[src/rtl/xz_scrub_feeder.sv]
// Purpose : scrubs X/Z bits of incoming 4-state lane beats using the last known-good
//           value per bit, queues {data,mask,dirty} in a small valid/ready FIFO,
//           counts dirty beats and latches FAULT on a run of FAULT_THRESH dirty beats.
// Latency : an accepted beat reaches the head one cycle after acceptance (FIFO empty).
// Backpr. : in_ready is registered-only (FIFO not full and not in FAULT); no
//           combinational path from out_ready to in_ready.
// Ports   : clk, rst_n (async active-low); in_valid/in_ready/in_data upstream beat;
//           out_valid/out_ready/out_data/out_strobe/xz_mask FIFO head; dirty_count
//           saturating dirty-beat count; fault level; clr_fault one-cycle release pulse.
module xz_scrub_feeder #(
  parameter int LANES        = 3,
  parameter int DEPTH        = 2,
  parameter int CNT_W        = 8,
  parameter int FAULT_THRESH = 4
) (
  input  logic               clk,
  input  logic               rst_n,
  input  logic               in_valid,
  output logic               in_ready,
  input  logic [2*LANES-1:0] in_data,
  output logic               out_valid,
  input  logic               out_ready,
  output logic [2*LANES-1:0] out_data,
  output logic               out_strobe,
  output logic [2*LANES-1:0] xz_mask,
  output logic [CNT_W-1:0]   dirty_count,
  output logic               fault,
  input  logic               clr_fault
);
  localparam int W  = 2 * LANES;
  localparam int PW = (DEPTH > 1) ? $clog2(DEPTH) : 1;
  localparam int CW = $clog2(DEPTH + 1);
  // Run counter only needs to reach FAULT_THRESH: accepts stop once it trips.
  localparam int RW = $clog2(FAULT_THRESH + 1);

  typedef struct packed {
    logic [W-1:0] data;
    logic [W-1:0] mask;
    logic         dirty;
  } entry_t;

  typedef enum logic {RUN = 1'b0, FAULT = 1'b1} state_t;

  entry_t           mem_q [DEPTH];
  entry_t           last_q;
  entry_t           head;
  entry_t           beat;
  logic [PW-1:0]    rd_ptr_q, wr_ptr_q;
  logic [CW-1:0]    count_q;
  logic [W-1:0]     last_good_q;
  logic [CNT_W-1:0] dirty_cnt_q;
  logic [RW-1:0]    run_cnt_q, run_cnt_d;
  state_t           state_q, state_d;
  logic             push, pop;

  function automatic logic [PW-1:0] ptr_next(input logic [PW-1:0] p);
    return (p == PW'(DEPTH - 1)) ? '0 : p + 1'b1;
  endfunction

  // Scrub: a bit that is neither 0 nor 1 takes last_good from before this beat.
  always_comb begin
    beat = '0;
    for (int b = 0; b < W; b++) begin
      if ((in_data[b] === 1'b0) || (in_data[b] === 1'b1)) begin
        beat.data[b] = in_data[b];
      end else begin
        beat.data[b] = last_good_q[b];
        beat.mask[b] = 1'b1;
      end
    end
    beat.dirty = |beat.mask;
  end

  assign head      = mem_q[rd_ptr_q];
  assign out_valid = (count_q != '0);
  assign in_ready  = (count_q < CW'(DEPTH)) && (state_q == RUN);
  assign fault     = (state_q == FAULT);
  assign push      = in_valid && in_ready;
  assign pop       = out_valid && out_ready;
  assign dirty_count = dirty_cnt_q;

  // When empty, present the last popped beat so the head outputs hold.
  always_comb begin
    out_data   = last_q.data;
    xz_mask    = last_q.mask;
    out_strobe = last_q.dirty;
    if (out_valid) begin
      out_data   = head.data;
      xz_mask    = head.mask;
      out_strobe = head.dirty;
    end
  end

  // FSM next state. Accepts only happen in RUN, so a trip can never coincide with
  // a clr_fault that is acted upon: the trip wins by construction.
  always_comb begin
    state_d   = state_q;
    run_cnt_d = run_cnt_q;
    case (state_q)
      RUN: begin
        if (push) begin
          if (beat.dirty) begin
            run_cnt_d = run_cnt_q + 1'b1;
            if (run_cnt_d == RW'(FAULT_THRESH)) begin
              state_d = FAULT;
            end
          end else begin
            run_cnt_d = '0;
          end
        end
      end
      FAULT: begin
        if (clr_fault) begin
          state_d   = RUN;
          run_cnt_d = '0;
        end
      end
      default: state_d = RUN;
    endcase
  end

  always_ff @(posedge clk or negedge rst_n) begin
    if (!rst_n) begin
      state_q   <= RUN;
      run_cnt_q <= '0;
    end else begin
      state_q   <= state_d;
      run_cnt_q <= run_cnt_d;
    end
  end

  always_ff @(posedge clk or negedge rst_n) begin
    if (!rst_n) begin
      for (int i = 0; i < DEPTH; i++) begin
        mem_q[i] <= '0;
      end
      last_q      <= '0;
      rd_ptr_q    <= '0;
      wr_ptr_q    <= '0;
      count_q     <= '0;
      last_good_q <= '0;
      dirty_cnt_q <= '0;
    end else begin
      if (push) begin
        mem_q[wr_ptr_q] <= beat;
        wr_ptr_q        <= ptr_next(wr_ptr_q);
        // Unknown bits carry last_good in beat.data, so this updates known bits only.
        last_good_q     <= beat.data;
        if (beat.dirty && (dirty_cnt_q != '1)) begin
          dirty_cnt_q <= dirty_cnt_q + 1'b1;
        end
      end
      if (pop) begin
        last_q   <= head;
        rd_ptr_q <= ptr_next(rd_ptr_q);
      end
      if (push && !pop) begin
        count_q <= count_q + 1'b1;
      end else if (pop && !push) begin
        count_q <= count_q - 1'b1;
      end
    end
  end

endmodule

[config.mk]
export PLATFORM = asap7
export DESIGN_NAME = xz_scrub_feeder
export DESIGN_NICKNAME = d
export VERILOG_FILES = /design/src/rtl/xz_scrub_feeder.sv
export SDC_FILE = /design/constraint.sdc
export NUM_CORES = 1
export LEC_CHECK = 0
export BUFFER_PORTS_ARGS = -buffer_cell BUFx2_ASAP7_75t_R
export CAP_MARGIN = 25
export CORE_UTILIZATION = 49
export CORNER = BC
export DETAILED_ROUTE_END_ITERATION = 8
export GPL_ROUTABILITY_DRIVEN = 0
export PLACE_DENSITY = 0.86
export RECOVER_POWER = 50
export SETUP_SLACK_MARGIN = 40.0
export SLEW_MARGIN = 20
export SYNTH_ARGS = -nofsm -noshare
export SYNTH_HDL_FRONTEND = slang
export SYNTH_SLANG_ARGS = --single-unit
[constraint.sdc]
# times in ps, capacitances in fF
create_clock -name clk -period 150 [get_ports clk]
set_input_delay 30 -clock clk [delete_from_list [all_inputs] [get_ports clk]]
set_output_delay 30 -clock clk [all_outputs]
set_load 3 [all_outputs]
[asap7_excerpts/config.mk]
# Some lines of asap7/config.mk
# A value set with ?= is a default, which the design's own settings replace.
export DONT_USE_CELLS          = *x1p*_ASAP7* *xp*_ASAP7*
export DONT_USE_CELLS          += SDF* ICG*
export IO_PLACER_H             ?= M4
export IO_PLACER_V             ?= M5
export PLACE_DENSITY ?= 0.60
export MIN_ROUTING_LAYER       ?= M2
export MIN_CLK_ROUTING_LAYER   ?= M4
export MAX_ROUTING_LAYER       ?= M7
[asap7_excerpts/tech.lef]
# Some lines of asap7/lef/asap7_tech_1x_201209.lef
LAYER M1
  TYPE ROUTING ;
  DIRECTION VERTICAL ;
  PITCH 0.036 ;
  WIDTH 0.018 ;
END M1
LAYER M2
  TYPE ROUTING ;
  DIRECTION HORIZONTAL ;
  WIDTH 0.018 ;
  PITCH 0.045 0.036 ;
END M2
LAYER M3
  TYPE ROUTING ;
  DIRECTION VERTICAL ;
  PITCH 0.036 ;
  WIDTH 0.018 ;
END M3
LAYER M4
  TYPE ROUTING ;
  DIRECTION HORIZONTAL ;
  PITCH 0.048 ;
  WIDTH 0.024 ;
END M4
LAYER M5
  TYPE ROUTING ;
  DIRECTION VERTICAL ;
  PITCH 0.048 ;
  WIDTH 0.024 ;
END M5
LAYER M6
  TYPE ROUTING ;
  DIRECTION HORIZONTAL ;
  PITCH 0.064 ;
  WIDTH 0.032 ;
END M6
LAYER M7
  TYPE ROUTING ;
  DIRECTION VERTICAL ;
  PITCH 0.064 ;
  WIDTH 0.032 ;
  TYPE ROUTING ;
  DIRECTION VERTICAL ;
END M7
# Some lines of asap7/lef/asap7sc7p5t_28_R_1x_220121a.lef
SITE asap7sc7p5t
  CLASS CORE ;
  SIZE 0.054 BY 0.270 ;
END asap7sc7p5t
[asap7_excerpts/setRC.tcl]
# Some lines of asap7/setRC.tcl
# Resistance in kohm and capacitance in fF, per um of wire. Final timing uses extracted values instead.
set_layer_rc -layer M2 -resistance 4.62311E-02 -capacitance 1.84542E-01
set_layer_rc -layer M3 -resistance 3.63251E-02 -capacitance 1.53955E-01
set_layer_rc -layer M4 -resistance 2.03083E-02 -capacitance 1.89434E-01
set_layer_rc -layer M5 -resistance 1.93005E-02 -capacitance 1.71593E-01
set_layer_rc -layer M6 -resistance 1.18619E-02 -capacitance 1.76146E-01
set_layer_rc -layer M7 -resistance 1.25311E-02 -capacitance 1.47030E-01
set_wire_rc -signal -resistance 3.23151E-02 -capacitance 1.73323E-01
set_wire_rc -clock -resistance 5.13971E-02 -capacitance 1.44549E-01
[asap7_excerpts/cells.lib]
/* Parts of the Liberty data used for synthesis and timing (excerpt, values as in the source). It
   holds, for a selection of cell families, the type with the most instances after synthesis of the
   first run. Some cells of the worst setup path after synthesis of the first run are included. Some
   of that path's arcs have their delay table, with only the index points near the path's slews and
   loads. Of an arc's conditions, only those that set its delay on the path are kept. All files have
   the units and conditions of the first. Everything else is left out. */
/* asap7/lib/NLDM/asap7sc7p5t_AO_RVT_FF_nldm_211120.lib.gz */
library (asap7sc7p5t_AO_RVT_FF_nldm_211120) {
  delay_model : table_lookup;
  capacitive_load_unit (1,ff);
  leakage_power_unit : "1pW";
  time_unit : "1ps";
  voltage_unit : "1V";
  nom_temperature : 0;
  nom_voltage : 0.77;
  operating_conditions (PVT_0P77V_0C) {
    process : 1;
    temperature : 0;
    voltage : 0.77;
  }
  lu_table_template (delay_template_7x7_x1) {
    variable_1 : input_net_transition;
    variable_2 : total_output_net_capacitance;
  }
  cell (AO21x1_ASAP7_75t_R) {
    area : 0.08748;
    leakage_power () {
      value : 82.0151;
    }
    pin (Y) {
      direction : output;
      function : "(A1 * A2) + (B)";
      max_capacitance : 46.08;
      timing () {
        related_pin : "B";
        timing_sense : positive_unate;
        timing_type : combinational;
        when : "(!A1 * A2)";
        cell_fall (delay_template_7x7_x1) {
          index_1 ("10, 20, 40");
          index_2 ("1.44, 2.88, 5.76, 11.52");
          values ( \
            "18.2854, 22.0666, 28.9953, 42.4014", \
            "20.3957, 24.1997, 31.1317, 44.5267", \
            "23.7052, 27.5874, 34.5734, 48.0512" \
          );
        }
      }
    }
    pin (A1) {
      direction : input;
      capacitance : 0.620008;
    }
    pin (A2) {
      direction : input;
      capacitance : 0.634173;
    }
    pin (B) {
      direction : input;
      capacitance : 0.634463;
    }
  }
}
/* asap7/lib/NLDM/asap7sc7p5t_INVBUF_RVT_FF_nldm_220122.lib.gz */
library (asap7sc7p5t_INVBUF_RVT_FF_nldm_211120) {
  lu_table_template (delay_template_7x7_x1) {
    variable_1 : input_net_transition;
    variable_2 : total_output_net_capacitance;
  }
  cell (BUFx2_ASAP7_75t_R) {
    area : 0.0729;
    leakage_power () {
      value : 86.9786;
    }
    pin (Y) {
      direction : output;
      function : "A";
      max_capacitance : 92.16;
    }
    pin (A) {
      direction : input;
      capacitance : 0.577042;
    }
  }
  cell (BUFx6f_ASAP7_75t_R) {
    area : 0.1458;
    pin (Y) {
      direction : output;
      function : "A";
      max_capacitance : 184.32;
      timing () {
        related_pin : "A";
        timing_sense : positive_unate;
        timing_type : combinational;
        cell_rise (delay_template_7x7_x1) {
          index_1 ("10, 20");
          index_2 ("2.88, 5.76, 11.52");
          values ( \
            "12.7552, 14.4453, 17.3573", \
            "15.2904, 17.0001, 19.9247" \
          );
        }
      }
    }
    pin (A) {
      direction : input;
      capacitance : 1.33316;
    }
  }
}
/* asap7/lib/NLDM/asap7sc7p5t_OA_RVT_FF_nldm_211120.lib.gz */
library (asap7sc7p5t_OA_RVT_FF_nldm_211120) {
  cell (OA21x2_ASAP7_75t_R) {
    area : 0.10206;
    leakage_power () {
      value : 118.393;
    }
    pin (Y) {
      direction : output;
      function : "(A1 * B) + (A2 * B)";
      max_capacitance : 92.16;
    }
    pin (A1) {
      direction : input;
      capacitance : 0.618357;
    }
    pin (A2) {
      direction : input;
      capacitance : 0.64849;
    }
    pin (B) {
      direction : input;
      capacitance : 0.636321;
    }
  }
}
/* asap7/lib/NLDM/asap7sc7p5t_SIMPLE_RVT_FF_nldm_211120.lib.gz */
library (asap7sc7p5t_SIMPLE_RVT_FF_nldm_250407) {
  lu_table_template (delay_template_7x7) {
    variable_1 : input_net_transition;
    variable_2 : total_output_net_capacitance;
  }
  cell (NAND2x2_ASAP7_75t_R) {
    area : 0.1458;
    pin (Y) {
      direction : output;
      function : "(!A) + (!B)";
      max_capacitance : 92.16;
      timing () {
        related_pin : "A";
        timing_sense : negative_unate;
        timing_type : combinational;
        cell_rise (delay_template_7x7) {
          index_1 ("20, 40");
          index_2 ("1.44, 2.88, 5.76");
          values ( \
            "12.2252, 14.6549, 18.7669", \
            "16.3774, 19.5022, 24.8643" \
          );
        }
      }
    }
    pin (A) {
      direction : input;
      capacitance : 2.09909;
    }
    pin (B) {
      direction : input;
      capacitance : 2.22176;
    }
  }
  cell (NOR2x1_ASAP7_75t_R) {
    area : 0.08748;
    cell_leakage_power : 45.8729;
    leakage_power () {
      value : 45.8729;
    }
    pin (Y) {
      direction : output;
      function : "(!A * !B)";
      max_capacitance : 46.08;
      timing () {
        related_pin : "B";
        timing_sense : negative_unate;
        timing_type : combinational;
        cell_fall (delay_template_7x7) {
          index_1 ("10, 20");
          index_2 ("0.72, 1.44");
          values ( \
            "7.09374, 9.07232", \
            "8.81029, 11.4265" \
          );
        }
      }
    }
    pin (A) {
      direction : input;
      capacitance : 1.08944;
    }
    pin (B) {
      direction : input;
      capacitance : 1.10419;
    }
  }
}
/* asap7/lib/NLDM/asap7sc7p5t_SEQ_RVT_FF_nldm_220123.lib */
library (asap7sc7p5t_SEQ_RVT_FF_nldm_220123) {
  lu_table_template (delay_template_7x7) {
    variable_1 : input_net_transition;
    variable_2 : total_output_net_capacitance;
  }
  cell (DFFASRHQNx1_ASAP7_75t_R) {
    area : 0.37908;
    leakage_power () {
      value : 190.671;
    }
    pin (QN) {
      direction : output;
      function : "IQN";
      max_capacitance : 46.08;
      timing () {
        related_pin : "CLK";
        timing_sense : non_unate;
        timing_type : rising_edge;
        cell_fall (delay_template_7x7) {
          index_1 ("5, 10, 20");
          index_2 ("2.88, 5.76");
          values ( \
            "46.7566, 56.3899", \
            "48.2945, 57.9249", \
            "51.0991, 60.73" \
          );
        }
      }
    }
    pin (CLK) {
      direction : input;
      capacitance : 0.503152;
    }
    pin (D) {
      direction : input;
      capacitance : 0.623429;
    }
    pin (RESETN) {
      direction : input;
      capacitance : 0.802909;
    }
    pin (SETN) {
      direction : input;
      capacitance : 1.16446;
    }
    ff (IQN,IQNN) {
      clear : "!SETN";
      clocked_on : "CLK";
      next_state : "!D";
      preset : "!RESETN";
    }
  }
}
# ---- Word level (Yosys, flattened, before mapping)
# Index checks and enable logic that the tools add are counted.
dict set report totals {
  reg_bits 61
  input_bits 11
  output_inout_bits 24
}
dict set report classes {
  n_addsub 6
  n_lt_le_gt_ge 4
  eq_ne 16
  n_mux 34
  bitwise 3
  n_reduce_logical 20
}
# cell count
set ops {}
lappend ops {{$mux 13} 4}
lappend ops {{$bwmux 26} 1}
lappend ops {{$mux 1} 19}
lappend ops {{$demux 13 s1} 1}
lappend ops {{$eqx 1x1->1 const B} 12}
lappend ops {{$mux 6} 2}
lappend ops {{$mux 3} 3}
lappend ops {{$add 8x1->8 const B} 1}
lappend ops {{$ne 8x8->1 const B} 1}
lappend ops {{$logic_and 1x1->1} 7}
lappend ops {{$logic_or 1x1->1} 6}
lappend ops {{$pmux 3 s2} 1}
lappend ops {{$reduce_or 6->1} 1}
lappend ops {{$ge 2x2->1 const B} 2}
lappend ops {{$mux 2} 2}
lappend ops {{$ne 2x2->1 const B} 2}
lappend ops {{$not 1->2} 2}
lappend ops {{$reduce_and 2->1} 2}
lappend ops {{$reduce_bool 2->1} 2}
lappend ops {{$add 3x1->3 const B} 1}
lappend ops {{$eq 3x3->1 const B} 1}
lappend ops {{$add 1x1->1 const B} 2}
lappend ops {{$add 2x1->2 const B} 1}
lappend ops {{$logic_not 1->1} 2}
lappend ops {{other kinds (5)} 5}

# ---- Depth between registers and ports, before layout
# Gate-level depths: netlist of the first run.
dict set report depth {
  depth_word 7
  ltp_mapped 6
}

# ---- Least setup slack after synthesis of the first run
# Ideal clock, no wire load.
dict set report synth_timing {
  path_type {reg-to-output}
  startpoint {register count_q[0]}
  endpoint {output out_data[0]}
  t_arrival_ps 135.6
  t_required_ps 120.0
  slack_ps -15.6
  stages_incl_launch_ff 6
  n_path_buf 2
  cell_sequence {DFFASRHQNx1 -> NAND2x2 -> BUFx6f -> BUFx6f -> NOR2x1 -> AO21x1}
}
dict set report synth_between {
  elab_chain_len 2
}
# element line
set synth_lines {}
lappend synth_lines {{from (decl)} 49} ;# logic [CW-1:0] count_q;
lappend synth_lines {{from (signal assigned)} 158} ;# count_q <= count_q + 1'b1;
lappend synth_lines {{from (signal assigned)} 160} ;# count_q <= count_q - 1'b1;
lappend synth_lines {{$reduce_bool 2->1} 75} ;# assign out_valid = (count_q != '0);
lappend synth_lines {{net out_valid} 21} ;# output logic out_valid,
lappend synth_lines {{$mux 6} 87} ;# if (out_valid) begin
lappend synth_lines {{to (decl)} 23} ;# output logic [2*LANES-1:0] out_data,
# The timed path passes the listed nets, and every way through them passes these cells.

# ---- Worst setup path after layout of the first run
dict set report layout_timing {
  startpoint {register count_q[0]}
  endpoint {output out_data[0]}
}
dict set report layout_between {
  elab_chain_len 2
}
# element line
set layout_lines {}
lappend layout_lines {{$reduce_bool 2->1} 75}
lappend layout_lines {{$mux 6} 87}
# No other way between the ends.

# ---- Use of the excerpt's cells after synthesis of the first run
# cell count area_um2
set synth_cells_by_type {}
lappend synth_cells_by_type {DFFASRHQNx1 23 8.719}
lappend synth_cells_by_type {BUFx2 17 1.239}
lappend synth_cells_by_type {NOR2x1 16 1.400}
lappend synth_cells_by_type {AO21x1 14 1.225}
lappend synth_cells_by_type {OA21x2 13 1.327}
lappend synth_cells_by_type {BUFx6f 6 0.875}
lappend synth_cells_by_type {NAND2x2 1 0.146}
lappend synth_cells_by_type {{other types (16)} 43 3.980}
lappend synth_cells_by_type {total 133 18.910}

# ---- Worst setup path after synthesis of the first run, arc by arc
# Ideal clock, no wire load.
dict set report synth_launch {
  path_type {reg-to-output}
  launch_clk_at_ps 0.0
}
# cell pins edge_in_out input_transition_ps fanout load_cap_fF cell_delay_ps out_arrival_ps
set synth_arcs {}
lappend synth_arcs {DFFASRHQNx1 {CLK -> QN} {rise -> fall} 0.0 4 4.88 51.9 51.9}
lappend synth_arcs {NAND2x2 {A -> Y} {fall -> rise} 36.3 2 1.91 16.6 68.5}
lappend synth_arcs {BUFx6f {A -> Y} {rise -> rise} 17.6 10 11.18 19.1 87.7}
lappend synth_arcs {BUFx6f {A -> Y} {rise -> rise} 14.8 10 10.03 17.8 105.5}
lappend synth_arcs {NOR2x1 {B -> Y} {rise -> fall} 13.5 1 0.63 7.4 112.9}
lappend synth_arcs {AO21x1 {B -> Y} {fall -> fall} 11.6 1 3.00 22.7 135.6}
dict set report synth_capture {
  t_arrival_ps 135.6
  t_required_ps 120.0
  slack_ps -15.6
}

==> impl_metrics.csv, run 1 <==
group,metric,value,unit
power,p_per_area,67600,nW/um^2
drt,ant_nets,0,
floorplan,std_cell_rows,22,
sta,setup_slack,-44.7,ps
sta,rsz0062_at_grt,"yes",
floorplan,initial_core_util,0.517,
setup_path,crit_top_cell,"BUFx6f",
outcome,status,"complete, but fails checks",
setup_path,cp_max_fo,5,
grt,grt_max_degree,24,
clock_tree,cts_tree,"built",
sta,max_slew.worst_pin.slew,74.0,ps
finish,post-route-util,0.688,
sta,fin_crit_sh,1.30,
grt,grt_usage,0.0695,
place,placed_cell_area,22.0,sq um
drt,dr.pass1.iters,4,
finish,nNetsFinal,207,
clock_tree,insertion_delay,36,ps
floorplan,fp.coreArea,36.6,sq um
setup_path,path_class,"reg2out",
setup_path,cp_slowest_stage_delay,52,ps
place,dp_hpwl,239,microns
clock_tree,h-tree-depth,1,
setup_path,path_cells,"NAND2x2 > BUFx6f > NOR2x1 > AO21x2 > BUFx6f",
setup_path,r2r_cells,7,
drt,routed_wl,363,microns
grt,grt-ovfl-total,0,
grt,grt_pass1_wl,587,microns
synthesis,synth_seq_cells,23,
worst_hold_path,hold_path.class,"in2reg",
floorplan,die_w,8.21,microns
sta,finalSetupViolCount,30,
setup_path,crit_slowest_cell,"DFFASRHQNx1",
setup_path,cp_data_arrival_time,165,ps
floorplan,die_area,67.4,sq um
sta,fin_crit,195,ps
power,p_leak,12.8,nW
setup_path,critPathCaptureType,"primary output",
setup_path,cp.required,120,ps
setup_path,cp-start-kind,"register",
place,place_ws,-7.07,ps
finish,diodes,0,
sta,finalSetupTns,-562,ps
synthesis,yosys.area_share.simple,0.166,
finish,layout-drive-gt1-share,0.426,
place,port_buffers,19,
clock_tree,clk_pin_slew_worst_paths,28,ps
drt,vias_per_cell,5.68,
setup_path,worst_r2r_endpoint,"mem_q[7]$_DFFE_PN0P_",
sta,fin_skew,2.89,ps
finish,final_cells,239,
sta,relSlewSlack,0.769,
synthesis,synthCells,133,
grt,grt_pass1_vias,1324,
sta,holdWs,3.83,ps
drt,wl_per_cell,1.52,microns
place,dp_cells,217,
synthesis,synth_seq_area_share,0.461,
clock_tree,clock-sinks,23,
synthesis,synth-compound-area-share,0.215,
floorplan,boundaryPins,35,
floorplan,chipHeight,8.21,microns
finish,final_cell_mix,"DFFASRHQNx1, TIEHIx1, BUFx2",
clock_tree,cts_buffers,3,
finish,fill_cells,183,
synthesis,syn_area,18.9,sq um
finish,synthToLayoutAreaGrowth,33.0,%
finish,design_area,25.2,sq um
worst_hold_path,worstHoldStart,"in_data[1]",
setup_path,r2r-start,"count_q[1]$_DFFE_PN0P_",
drt,drtIter0Drc,5,
worst_hold_path,hold_path_depth,2,
clock_tree,clockBufferDepth,2,
drt,vias,1358,
synthesis,synth_fa_ha_area_frac,0,
sta,slew_violations,0,
job,maxCapViolations,0,
synthesis,synth_comb_area_leader,"compound AO/OA/AOI/OAI gates",
sta,hold_viol,0,
drt,remaining_drc_errors,0,
synthesis,synth.avg_cell_area,0.142,sq um
sta,fmax,5140,MHz
clock_tree,clockRootBuffer,"BUFx2",
synthesis,ys_warn_count,1,
worst_hold_path,min_to,"mem_q[21]$_DFFE_PN0P_",
synthesis,synth_xor_area_frac,0.0170,
setup_path,r2r_slack,-17,ps
power,power,1.70,mW
power,peakVddDrop,15.8,mV
outcome,failed_checks,"negative setup slack",
synthesis,synth_cell_types,23,
==> how the worst max path moves through the flow <==
stage          slack (ps)                   start          end  cells past startpoint
2_1_floorplan         -11  count_q[1]$_DFFE_PN0P_  out_data[0]                      6
3_3_place_gp           -4  count_q[1]$_DFFE_PN0P_  out_data[0]                      5
3_5_place_dp           -7  count_q[1]$_DFFE_PN0P_  out_data[0]                      5
4_1_cts               -45  count_q[0]$_DFFE_PN0P_  out_data[3]                      4
5_1_grt               -50  count_q[0]$_DFFE_PN0P_  out_data[1]                      5
6_report              -45  count_q[0]$_DFFE_PN0P_  out_data[0]                      5
==> worst max-delay path, delay by kind of cell, from the launching register on <==
family | cells | cell delay (ps)
simple gates | 2 | 25
compound gates | 1 | 20
flops | 1 | 52
buf+inv | 2 | 30
==> metal layers <==
metal | vias to the layer above | track usage | routed length, microns
M7 | - | 0 | 0
M6 | 0 | 0 | 0
M5 | 0 | 0.0399 | 21
M4 | 23 | 0.0203 | 39
M3 | 100 | 0.143 | 189
M2 | 731 | 0.139 | 113
M1 | 504 | - | -
==> registers in the layout (all words and copies together), names as in the netlist <==
register and flops:
count_q 2, fault 1, last_q 6, mem_q 12, rd_ptr_q 1, wr_ptr_q 1
==> report_power, final <==
| part | internal, mW | switching, mW | total (mW) |
|---|---|---|---|
| combinational | 0.641 | 0.468 | 1.11 |
| sequential | 0.398 | 0.0877 | 0.486 |
| clock | 0.0358 | 0.0686 | 0.104 |
==> logic make-up after synthesis <==
logic type                Yosys count
and+or+nand+nor                    34
DFF                                23
other                               2
buffers and inverters              32
AOI/OAI and AO/OA                  40
xor gates and xnor gates            2
==> final cells by class <==
cell class	count	area (sq um)	share of cell area
Clock buffer	4	0.292	0.0116
Tap cell	44	1.28	0.0510
Tie cell	38	1.66	0.0661
Timing Repair Buffer	45	4.80	0.191
Inverter	8	0.365	0.0145
Multi-Input combinational cell	77	8.03	0.319
Sequential cell	23	8.72	0.347
==> Yosys cell counts <==
library cell	count	area, sq um
AND2x2	2	0.175
AND4x2	1	0.117
AO21x1	14	1.22
AO21x2	4	0.408
AO221x1	1	0.146
AOI21x1	6	0.700
BUFx2	17	1.24
BUFx4f	1	0.117
BUFx6f	6	0.875
DFFASRHQNx1	23	8.72
INVx1	8	0.350
NAND2x1	7	0.612
NAND2x2	1	0.146
NAND3x1	1	0.160
NOR2x1	16	1.40
OA21x2	13	1.33
OAI21x1	1	0.117
OAI22x1	1	0.146
OR3x1	6	0.525
TIEHIx1	1	0.0437
TIELOx1	1	0.0437
XNOR2x2	1	0.160
XOR2x2	1	0.160
==> repair_timing <==
action                     in CTS  in global routing
pin swaps                      14                  2
setup buffers                   8                  4
hold buffers                    1                  1
gates resized for setup        26                  6
setup endpoints to repair      31                 31
hold endpoints to repair        1                  6
gates cloned                    4                  0
No activity file was read; power rests on OpenSTA's default activity.
==> run 2: changes to the inputs <==
--- a/config.mk
+++ b/config.mk
@@ -7,13 +7,14 @@
 export LEC_CHECK = 0
 export BUFFER_PORTS_ARGS = -buffer_cell BUFx2_ASAP7_75t_R
 export CAP_MARGIN = 25
-export CORE_UTILIZATION = 49
+export CORE_UTILIZATION = 54
 export CORNER = BC
 export DETAILED_ROUTE_END_ITERATION = 8
 export GPL_ROUTABILITY_DRIVEN = 0
-export PLACE_DENSITY = 0.86
+export PLACE_DENSITY = 0.85
 export RECOVER_POWER = 50
 export SETUP_SLACK_MARGIN = 40.0
+export SKIP_CTS_REPAIR_TIMING = 1
 export SLEW_MARGIN = 20
 export SYNTH_ARGS = -nofsm -noshare
 export SYNTH_HDL_FRONTEND = slang
==> constraint.sdc (replaced) <==
# times in ps, capacitances in fF
create_clock -name clk -period 210 [get_ports clk]
set_input_delay 42 -clock clk [delete_from_list [all_inputs] [get_ports clk]]
set_output_delay 42 -clock clk [all_outputs]
set_load 3 [all_outputs]
==> run 2 against run 1 <==
The run still ends with negative setup slack unresolved. Clock skew hardly changed. Core utilization increased by 1.2 points. Cell count shrank 5.9%. Critical endpoint unchanged.
==> impl_metrics.csv, run 2 (same netlist as run 1, synthesis figures left out) <==
group,metric,value,unit
outcome,status,"complete, but fails checks",
outcome,failed_checks,"negative setup slack",
worst_hold_path,hold_path.class,"in2reg",
setup_path,r2r_cells,5,
power,p_clk_frac,0.091,
place,port_buffers,19,
power,p_per_area,48100,nW/um^2
floorplan,die_w,7.92,microns
setup_path,cp_max_fo,8,
sta,fin_crit_sh,1.00,
finish,post-route-util,0.700,
finish,nNetsFinal,195,
drt,vias_per_cell,5.64,
setup_path,path_class,"reg2out",
finish,final_cells,225,
clock_tree,clockBufferDepth,2,
clock_tree,clockRootBuffer,"BUFx2",
power,peakVddDrop,27.3,mV
sta,setup_slack,-0.478,ps
sta,fin_skew,2.91,ps
grt,grt_pass1_wl,497,microns
clock_tree,h-tree-depth,1,
power,intPower,0.702,mW
power,switchingPower,0.422,mW
job,maxCapViolations,0,
finish,diodes,0,
floorplan,initial_core_util,0.567,
setup_path,r2r-start,"count_q[1]$_DFFE_PN0P_",
finish,top_register,"mem_q",
setup_path,cp.required,168,ps
finish,synthToLayoutAreaGrowth,23.5,%
power,seqPwrFrac,0.310,
grt,grt_max_degree,24,
setup_path,r2r_slack,38,ps
setup_path,cp-start-kind,"register",
drt,wl_per_cell,1.44,microns
worst_hold_path,hold_path_depth,2,
grt,grt_usage,0.0635,
grt,grt_pass1_vias,1163,
power,p_leak,10.7,nW
sta,holdWs,7.52,ps
sta,finalSetupTns,-0.478,ps
place,place_ws,26.9,ps
grt,grt-ovfl-total,0,
setup_path,critPathCaptureType,"primary output",
clock_tree,cts_tree,"built",
floorplan,boundaryPins,35,
clock_tree,clk_pin_slew_worst_paths,28,ps
sta,fin_crit,210,ps
sta,max_slew.worst_pin.slew,73.4,ps
floorplan,fp.coreArea,33.4,sq um
sta,fmax,4750,MHz
clock_tree,cts_buffers,3,
power,pwr-share-comb,0.599,
floorplan,chipHeight,7.92,microns
drt,routed_wl,323,microns
sta,slew_violations,0,
finish,layout-drive-gt1-share,0.355,
place,dp_cells,211,
drt,remaining_drc_errors,0,
drt,drtIter0Drc,27,
floorplan,std_cell_rows,21,
setup_path,cp_data_arrival_time,168,ps
drt,ant_nets,0,
clock_tree,insertion_delay,36,ps
floorplan,die_area,62.7,sq um
sta,finalSetupViolCount,1,
sta,hold_viol,0,
worst_hold_path,min_to,"fault$_DFF_PN0_",
sta,relSlewSlack,0.771,
power,p_sw_frac,0.376,
worst_hold_path,worstHoldStart,"clr_fault",
clock_tree,clock-sinks,23,
finish,final_cell_mix,"DFFASRHQNx1, TIEHIx1, BUFx2",
finish,top_regs,"mem_q (12), last_q (6), count_q (2)",
drt,dr.pass1.iters,3,
sta,rsz0062_at_grt,"yes",
drt,vias,1270,
finish,largest_reg_flops,12,
place,dp_hpwl,229,microns
setup_path,worst_r2r_endpoint,"mem_q[24]$_DFFE_PN0P_",
-- run 2: power by group through the flow --
stage / logic, mW / clock network (mW) / registers [mW]
3_5_place_dp: 0.560 / 0 / 0.352
3_3_place_gp: 0.549 / 0 / 0.350
2_1_floorplan: 0.509 / 0 / 0.349
5_1_grt: 0.705 / 0.107 / 0.352
6_report: 0.673 / 0.102 / 0.348
4_1_cts: 0.561 / 0.103 / 0.346
-- run 2: cell type report --
cell class | count | area, sq um
Inverter | 8 | 0.350
Fill cell | 184 | 10.0
Sequential cell | 23 | 8.72
Tap cell | 42 | 1.22
Clock buffer | 4 | 0.452
Tie cell | 38 | 1.66
Multi-Input combinational cell | 77 | 7.90
Timing Repair Buffer | 33 | 3.05
-- run 2: worst max-delay path, cell delays in order (launching register included) --
cell,delay [ps]
DFFASRHQNx1,58
NAND2x2,26
BUFx3,19
AO21x2,15
BUFx6f,12
-- run 2: worst max path at each step --
stage / start / end / slack [ps] / depth (start not counted)
after floorplan: count_q[1]$_DFFE_PN0P_ / out_data[0] / 37 / 6
after global placement: count_q[0]$_DFFE_PN0P_ / out_data[0] / 31 / 4
after detailed placement: count_q[0]$_DFFE_PN0P_ / out_data[0] / 27 / 4
after CTS: count_q[0]$_DFFE_PN0P_ / out_data[0] / -16 / 4
after global routing: rd_ptr_q$_DFFE_PN0P_ / out_data[2] / -6 / 5
final: count_q[1]$_DFFE_PN0P_ / out_data[0] / -0.5 / 4
-- run 2: per-stage QoR --
step	power (mW)	area, sq um
global route	1.16	23.4
global placement	0.899	21.3
floorplan	0.857	20.6
finish	1.12	23.4
detailed placement	0.911	21.3
CTS	1.01	21.8
-- run 2: per-layer routing --
metal	wire, microns	track usage	up-vias
M7	0	0	-
M6	0	0	0
M5	22	0.0379	0
M4	39	0.0234	24
M3	154	0.119	88
M2	106	0.135	680
M1	-	-	478
